## config.mk

```make
export PLATFORM = ihp-sg13g2
export DESIGN_NAME = i2c_reg_sequencer
export DESIGN_NICKNAME = d
export VERILOG_FILES = /design/src/rtl/i2c_reg_sequencer_pkg.sv /design/src/rtl/i2c_reg_sequencer.sv
export SDC_FILE = /design/constraint.sdc
export NUM_CORES = 1
export LEC_CHECK = 0
export BUFFER_PORTS_ARGS = -buffer_cell sg13g2_buf_1
export CAP_MARGIN = 20
export CORE_AREA = 20 20 126 129
export CTS_BUF_LIST = sg13g2_buf_16
export DETAILED_ROUTE_END_ITERATION = 16
export DIE_AREA = 0 0 146 149
export GPL_TIMING_DRIVEN = 0
export MAX_ROUTING_LAYER = Metal4
export PLACE_DENSITY_LB_ADDON = 0.2
export SYNTH_ARGS = -nofsm -noshare
export SYNTH_HDL_FRONTEND = slang
export SYNTH_SLANG_ARGS = --single-unit
```

## constraint.sdc

```tcl
create_clock -name clk -period 1.6 [get_ports clk]
set_input_delay 0 -clock clk [delete_from_list [all_inputs] [get_ports clk]]
set_output_delay 0 -clock clk [all_outputs]
set_load 0.03 [all_outputs]
```

## src/rtl/i2c_reg_sequencer_pkg.sv

```systemverilog
// Shared definitions for the table-driven I2C register sequencer.
// Holds the opcode values, the command-entry layout and field offsets,
// the sequencer state encoding and a helper that packs a table entry.
package i2c_reg_sequencer_pkg;

  localparam int unsigned ENTRY_W = 26;

  // Entry field offsets: {op[1:0], reg[7:0], data[7:0], mask[7:0]}
  localparam int unsigned OP_LSB   = 24;
  localparam int unsigned REG_LSB  = 16;
  localparam int unsigned DATA_LSB = 8;
  localparam int unsigned MASK_LSB = 0;

  localparam logic [1:0] OP_WRITE        = 2'd0;
  localparam logic [1:0] OP_WRITE_VERIFY = 2'd1;
  localparam logic [1:0] OP_DELAY        = 2'd2;
  localparam logic [1:0] OP_END          = 2'd3;

  typedef struct packed {
    logic [1:0] op;
    logic [7:0] reg_addr;
    logic [7:0] data;
    logic [7:0] mask;
  } cmd_t;

  localparam logic [3:0] ST_IDLE     = 4'd0;
  localparam logic [3:0] ST_FETCH    = 4'd1;
  localparam logic [3:0] ST_ISSUE_WR = 4'd2;
  localparam logic [3:0] ST_WAIT_WR  = 4'd3;
  localparam logic [3:0] ST_ISSUE_RD = 4'd4;
  localparam logic [3:0] ST_WAIT_RD  = 4'd5;
  localparam logic [3:0] ST_FAIL     = 4'd6;
  localparam logic [3:0] ST_DLY      = 4'd7;
  localparam logic [3:0] ST_NEXT     = 4'd8;
  localparam logic [3:0] ST_DONE     = 4'd9;
  localparam logic [3:0] ST_ERROR    = 4'd10;

  // Build one table entry from its fields.
  function automatic logic [ENTRY_W-1:0] pack_cmd(input logic [1:0] op,
                                                  input logic [7:0] reg_addr,
                                                  input logic [7:0] data,
                                                  input logic [7:0] mask);
    logic [ENTRY_W-1:0] e;
    e = '0;
    e[OP_LSB   +: 2] = op;
    e[REG_LSB  +: 8] = reg_addr;
    e[DATA_LSB +: 8] = data;
    e[MASK_LSB +: 8] = mask;
    return e;
  endfunction

endpackage

```

## src/rtl/i2c_reg_sequencer.sv

```systemverilog
// Table-driven I2C register-init sequencer.
// Walks an external command table (WRITE, WRITE_VERIFY, DELAY, END) and
// drives the request/response handshake of i2c_master, with per-command
// retry on bus error / verify miscompare and failing-index reporting.
// Ports:
//   clk, reset (async, active low), start (level)
//   cmd_idx / cmd_entry            : table lookup (entry valid same cycle)
//   i2c_chip_addr/reg_addr/data_in : request payload to i2c_master
//   i2c_write_en / i2c_read_en     : one-cycle request pulses
//   i2c_done/status/data_out       : completion from i2c_master
//   busy, done, error, err_idx     : sequence status
module i2c_reg_sequencer
  import i2c_reg_sequencer_pkg::*;
#(
  parameter logic [6:0]  CHIP_ADDR  = 7'h39,
  parameter int unsigned CMD_COUNT  = 16,
  parameter int unsigned MAX_RETRY  = 3,
  parameter int unsigned DELAY_UNIT = 1024,
  parameter int unsigned IDX_W      = (CMD_COUNT > 1) ? $clog2(CMD_COUNT) : 1
) (
  input  logic               clk,
  input  logic               reset,
  input  logic               start,
  output logic [IDX_W-1:0]   cmd_idx,
  input  logic [ENTRY_W-1:0] cmd_entry,
  output logic [6:0]         i2c_chip_addr,
  output logic [7:0]         i2c_reg_addr,
  output logic [7:0]         i2c_data_in,
  output logic               i2c_write_en,
  output logic               i2c_read_en,
  input  logic               i2c_done,
  input  logic [2:0]         i2c_status,
  input  logic [7:0]         i2c_data_out,
  output logic               busy,
  output logic               done,
  output logic               error,
  output logic [IDX_W-1:0]   err_idx
);

  localparam int unsigned RTY_W = (MAX_RETRY > 0) ? $clog2(MAX_RETRY + 1) : 1;
  localparam int unsigned DLY_W = 8 + $clog2(DELAY_UNIT + 1);

  logic [3:0]       state;
  logic [3:0]       state_next;
  cmd_t             entry;
  logic [1:0]       cur_op;
  logic [7:0]       cur_mask;
  logic [RTY_W-1:0] retry;
  logic [DLY_W-1:0] dly_cnt;
  logic [DLY_W-1:0] dly_load;
  logic             last_cmd;
  logic             retry_left;
  logic             verify_ok;
  logic             rest_next;

  assign entry      = cmd_entry;
  assign dly_load   = DLY_W'(entry.data) * DLY_W'(DELAY_UNIT);
  assign last_cmd   = (cmd_idx == IDX_W'(CMD_COUNT - 1));
  assign retry_left = (retry < RTY_W'(MAX_RETRY));
  // i2c_data_in still holds the written value while the readback is pending.
  assign verify_ok  = (((i2c_data_out ^ i2c_data_in) & cur_mask) == 8'h00);
  assign rest_next  = (state_next == ST_IDLE) || (state_next == ST_DONE) ||
                      (state_next == ST_ERROR);

  // State register.
  always_ff @(posedge clk or negedge reset) begin
    if (!reset) state <= ST_IDLE;
    else        state <= state_next;
  end

  // Next-state logic.
  always_comb begin
    state_next = state;
    case (state)
      ST_IDLE, ST_DONE, ST_ERROR: if (start) state_next = ST_FETCH;
      ST_FETCH: begin
        case (entry.op)
          OP_WRITE, OP_WRITE_VERIFY: state_next = ST_ISSUE_WR;
          OP_DELAY:                  state_next = ST_DLY;
          default:                   state_next = ST_DONE;
        endcase
      end
      ST_ISSUE_WR: state_next = ST_WAIT_WR;
      ST_WAIT_WR: begin
        if (i2c_done) begin
          if (i2c_status != 3'd0)            state_next = ST_FAIL;
          else if (cur_op == OP_WRITE_VERIFY) state_next = ST_ISSUE_RD;
          else                                state_next = ST_NEXT;
        end
      end
      ST_ISSUE_RD: state_next = ST_WAIT_RD;
      ST_WAIT_RD: begin
        if (i2c_done) begin
          if ((i2c_status == 3'd0) && verify_ok) state_next = ST_NEXT;
          else                                   state_next = ST_FAIL;
        end
      end
      ST_FAIL: state_next = retry_left ? ST_ISSUE_WR : ST_ERROR;
      ST_DLY:  if (dly_cnt == '0) state_next = ST_NEXT;
      ST_NEXT: state_next = last_cmd ? ST_DONE : ST_FETCH;
      default: state_next = ST_IDLE;
    endcase
  end

  // Datapath and registered outputs; status/strobes follow the next state
  // so they are aligned with the state they describe.
  always_ff @(posedge clk or negedge reset) begin
    if (!reset) begin
      cmd_idx       <= '0;
      err_idx       <= '0;
      retry         <= '0;
      dly_cnt       <= '0;
      cur_op        <= OP_WRITE;
      cur_mask      <= 8'h00;
      i2c_chip_addr <= 7'h00;
      i2c_reg_addr  <= 8'h00;
      i2c_data_in   <= 8'h00;
      i2c_write_en  <= 1'b0;
      i2c_read_en   <= 1'b0;
      busy          <= 1'b0;
      done          <= 1'b0;
      error         <= 1'b0;
    end else begin
      i2c_write_en <= (state_next == ST_ISSUE_WR);
      i2c_read_en  <= (state_next == ST_ISSUE_RD);
      busy         <= !rest_next;
      done         <= (state_next == ST_DONE);
      error        <= (state_next == ST_ERROR);
      case (state)
        ST_IDLE, ST_DONE, ST_ERROR: begin
          if (start) begin
            cmd_idx <= '0;
            err_idx <= '0;
            retry   <= '0;
          end
        end
        ST_FETCH: begin
          cur_op        <= entry.op;
          cur_mask      <= entry.mask;
          i2c_chip_addr <= CHIP_ADDR;
          i2c_reg_addr  <= entry.reg_addr;
          i2c_data_in   <= entry.data;
          dly_cnt       <= dly_load;
        end
        ST_FAIL: begin
          if (retry_left) retry   <= retry + RTY_W'(1);
          else            err_idx <= cmd_idx;
        end
        ST_DLY: if (dly_cnt != '0) dly_cnt <= dly_cnt - DLY_W'(1);
        ST_NEXT: begin
          retry <= '0;
          if (!last_cmd) cmd_idx <= cmd_idx + IDX_W'(1);
        end
        default: ;
      endcase
    end
  end

endmodule

```

# --- After elaboration in Yosys (flattened, before gate mapping) ---
# Index checks and enable logic that the tools add are counted.
classes:
  add_sub_neg: 3
  multipliers: 0
  n_div: 0
  n_lt_le_gt_ge: 1
  eq_ne: 23
  n_shift: 0
  mux: 21
  bitwise: 2
  n_reduce_logical: 22
ops:
  columns: ["operator", "count"]
  rows:
  - ["$mux 4", 12]
  - ["$pmux 19 s2", 1]
  - ["$pmux 4 s9", 1]
  - ["$eq 4x4->1 const B", 6]
  - ["$pmux 4 s2", 3]
  - ["$eq 4x3->1 const B", 5]
  - ["$logic_not 19->1", 1]
  - ["$mux 19", 1]
  - ["$reduce_bool 19->1", 1]
  - ["$sub 19x1->19 const B", 1]
  - ["$eq 4x2->1 const B", 3]
  - ["$ne 2x2->1 const B", 5]
  - ["$reduce_and 3->1", 3]
  - ["$and 8x8->8", 1]
  - ["$logic_not 4->1", 2]
  - ["$logic_not 8->1", 1]
  - ["$xor 8x8->8", 1]
  - ["$pmux 2 s3", 1]
  - ["$reduce_bool 2->1", 3]
  - ["$reduce_bool 3->1", 2]
  - ["$add 4x1->4 const B", 1]
  - ["$eq 2x1->1 const B", 2]
  - ["$eq 4x1->1 const B", 1]
  - ["$mux 2", 2]
  - ["11 further kinds", 12]
word_totals:
  reg_bits: 65
  latchBits: 0
  mem_bits_rw: 0
  rom_bits: 0
  inputBits: 41
  out_inout_bits: 36
  wordCells: 87
  n_memories: 0

# --- Longest topological paths before layout ---
depth:
  depth_word: 11
  mapped_depth: 8
  depth_no_buf: 6

# --- Worst setup path before layout ---
# Ideal clock, no wire load.
synth_path:
  path_kind: "register -> register"
  from: "reg dly_cnt[3]"
  to: "reg dly_cnt[11]"
  setup_ps: 119
  arrival_ps: 1192
  required_time_ps: 1481
  slack_ps: 289
  path_stages_with_launch: 9
  n_path_buf: 2
  synth_period_minus_slack_ps: 1311
  path_cell_list: "dfrbpq_1 nor4_2 nand4_1 o21ai_1 buf_4 and2_2 buf_8 nor2_2 a21o_1"
synth_between:
  elab_chain_len: 3
  word_cells_on_any_way: 6
  cone_classes: "1 x add/sub; 1 x eq/ne; 2 x mux; 2 x reduce/logical"
synth_rtl:
  columns: ["item", "line", "source"]
  rows:
  - ["start: declaration", "i2c_reg_sequencer.sv:49", "logic [DLY_W-1:0] dly_cnt;"]
  - ["start signal: assignment", "i2c_reg_sequencer.sv:143", "dly_cnt <= dly_load;"]
  - ["start signal: assignment", "i2c_reg_sequencer.sv:149", "ST_DLY: if (dly_cnt != '0) dly_cnt <= dly_cnt - DLY_W'(1);"]
  - ["$sub 19x1->19 / $reduce_bool 19->1 (equally long branches)", "i2c_reg_sequencer.sv:149", null]
  - ["$mux 19 / $ne 2x2->1 (equally long branches)", null, null]
  - ["$pmux 19 s2 / $reduce_and 2->1 (equally long branches)", null, null]
# Parallel ways exist; a longest one is shown, timed or not. The select of a mux whose other input is x is not followed.
# A chain may end at the register's enable or synchronous reset.

# --- Final worst setup path ---
layout_path:
  from: "reg dly_cnt[6]"
  to: "reg dly_cnt[8]"
# Same word-level chain as after synthesis.

==> out/results.ini <==
[critical_path]
cp-start-kind=flop
critPathLaunch=dly_cnt[6]
crit_arrival_ns=1.61
reg2reg_depth=10
cp_top_family=simple AND/OR/NAND/NOR gates
reg2reg_from=dly_cnt[6]
slowest_delay_ns=0.21
cp_common_cell=buf_8
r2r_end=dly_cnt[8]
cp_max_fo=8
worstPathCellList=nor4_2 -> nand4_1 -> o21ai_1 -> buf_4 -> buf_8 -> and2_2 -> buf_8 -> buf_8 -> a21oi_2 -> o21ai_1
worst_ep_required_time_ns=1.67
regToRegSetupSlack_ns=0.06
path_depth=10
crit_buf_inv=4
slowest_stage=nand4_1
crit_end=dly_cnt[8]
cp-end-kind=flop
critical_path_class=flop to flop

[finish]
n_antenna_cell=0
syn_to_final_growth_pct=35.6
fin_area_sq_um=8070
nets=528
drive_gt1_frac=0.0940

[power]
total_power_w=0.00835
peakVddDrop_mv=14.4
power_density_nw_per_um2=1030
power.leakage_nw=258

[timing]
finalWorstSetupSlack_ns=0.0630
drv_fanout=1
period_share=0.961
skew_ns=0.00751
slew_headroom=0.899
hold_viol=0
setup_viol=0
fin_hold_ws_ns=0.0151
drv_slew=0
fmax_mhz=651
worst_pin_slew_ns=0.254
final.setup.tns_ns=0
period_needed_ns=1.54

[global_routing]
grt_usage=0.121
grt_pass1_wl_um=20900
grt_overflow=0
grt_pass1_vias=3118
grt_max_degree=17
antenna_found_initial=0

[drt]
drcViolationCount=0
drt-pass1-iter-count=4
route.metal4.wl_um=645
vias_per_cell=6.09
drt_iter0_markers=180
vias=3045
wl_metal3_um=4870
metal2_length_um=7830
drt-total-wl_um=13400
wl_per_cell_um=26.7
ant_nets=0
highest_layer=Metal4

[clock_network]
cts_inserted_buffers=17
clk_latency_ns=0.21
clkSinkCount=65
htree_levels=4
clk_pin_slew_worst_paths_ns=0.02
clockRootBuffer=buf_16
tritoncts=built
clock_path_buffers=2

[floorplanning]
fp.dieH_um=149
die_w_um=146
start_util=0.533
ios=77
coreArea_sq_um=11200
rows=28
nWellTaps=0
die_area_sq_um=21800

[outcome]
outcome=finished, violations left
violations=fanout limit

[placed_design]
gp_congestion=0.580
postPlaceCellArea_sq_um=6690
pre_cts_slack_ns=-0.366
place_hpwl_um=9560
portBuffers=73

[yosys]
avgSynthCellArea_sq_um=17.7
syn_area_sq_um=5950
ys_types=33
synth-seq-cells=65
ys.warnings.count=1
synth-main-ff-cell=dfrbpq_1
ys_seq_area_frac=0.535
postSynthCellCount=336

[run]
cap_violations=0

[worst_hold_path]
hold_path_depth=2
hp-class=input pin to flop

-- kinds of logic after synthesis --
family                    Yosys count  share of synthesized area
xor gates and xnor gates           10                     0.0244
and+or+nand+nor                   113                      0.174
DFF                                65                      0.535
buffers and inverters              39                     0.0494
muxes                              27                     0.0823
other                               1                    0.00122
AOI/OAI and AO/OA                  81                      0.134
-- synthesized netlist by cell type (9+ instances only) --
| master | instances | area share |
|---|---|---|
| xor2_1 | 10 | 0.024 |
| and2_1 | 9 | 0.014 |
| inv_1 | 17 | 0.016 |
| nand3_1 | 11 | 0.017 |
| nor2_1 | 20 | 0.024 |
| o21ai_1 | 36 | 0.055 |
| nand2b_1 | 9 | 0.014 |
| a22oi_1 | 11 | 0.020 |
| mux2_1 | 27 | 0.082 |
| nand2_1 | 21 | 0.026 |
| nor2b_1 | 9 | 0.014 |
| buf_1 | 18 | 0.022 |
| a21oi_1 | 24 | 0.037 |
| dfrbpq_1 | 65 | 0.53 |
-- metrics by stage --
stage,util,cells
floorplan,-,338
global placement,0.581,411
detailed placement,0.598,437
CTS,0.719,502
global route,0.722,500
finish,0.722,500
-- worst reg2reg max path, stage by stage, from the launching register on --
cell and delay, ns:
dfrbpq_2 0.19, nor4_2 0.20, nand4_1 0.21, o21ai_1 0.14, buf_4 0.12, buf_8 0.08
and2_2 0.13, buf_8 0.09, buf_8 0.08, a21oi_2 0.03, o21ai_1 0.12
-- layout by cell type (no fill, tap or decap) --
cell type,n
buf_1,116
dfrbpq_1,63
o21ai_1,36
inv_1,32
mux2_1,27
a21oi_1,23
dlygate4sd3_1,22
nand2_1,19
nor2_1,17
buf_16,17
a22oi_1,11
nand3_1,11
xor2_1,10
nor2b_1,9
nand2b_1,9
and2_1,9
buf_2,8
nand4_1,7
nor3_1,7
a21o_1,6
buf_8,5
and4_1,4
nor2_2,4
nor4_1,3
a21oi_2,3
tielo,3
nor3_2,2
nor4_2,2
and3_1,2
a221oi_1,2
nand3b_1,2
nand2_2,2
or2_1,2
dfrbpq_2,2
buf_4,1
or4_1,1
and2_2,1
-- power by group --
part	total (W)	switching, W	internal, W
Clock	0.00216	0.000597	0.00156
Sequential	0.00356	0.000342	0.00322
Combinational	0.00263	0.00148	0.00115
-- flip-flops by register name (all words and copies together), names as in the netlist --
register and flops:
dly_cnt 19, cur_op 2, i2c_reg_addr 8, i2c_data_in 8, busy 1, i2c_write_en 1, cmd_idx 4, err_idx 4
cur_mask 8, retry 2, error 1, i2c_chip_addr 1, i2c_read_en 1, done 1, state 4
-- how the worst min path moves through the flow --
stage,end,from,slack [ns]
after floorplan,busy,reset,0.1
after global placement,i2c_reg_addr[5],cmd_entry[21],0.19
after detailed placement,i2c_reg_addr[1],cmd_entry[17],0.19
after CTS,i2c_data_in[6],cmd_entry[14],0.006
after global routing,i2c_data_in[6],cmd_entry[14],0.007
final,i2c_data_in[6],cmd_entry[14],0.02
-- layer usage --
metal / vias up / GRT usage
Metal2: 1381 / 0.242
Metal4: 0 / 0.00348
Metal5: - / -
Metal1: 1546 / -
Metal3: 118 / 0.117
-- layout make-up --
type | count | area [sq um]
flip-flops and latches | 65 | 3190
fillers | 507 | 3100
multi-input cells | 231 | 2510
repair buffers | 130 | 1200
clock buffers | 17 | 771
plain buffers | 22 | 201
inverters | 17 | 92.5
clock inverters | 15 | 81.6
tie cells | 3 | 21.8
-- repair_timing --
item                       4_1_cts  5_1_grt
setup buffers                   11        1
hold buffers                    22        0
setup endpoints to repair       17       24
cloned                           0        0
pin swaps                        3       10
hold endpoints to repair        22        0
gates resized for setup         12       14
Note: power is estimated with default switching activity, not from simulation.
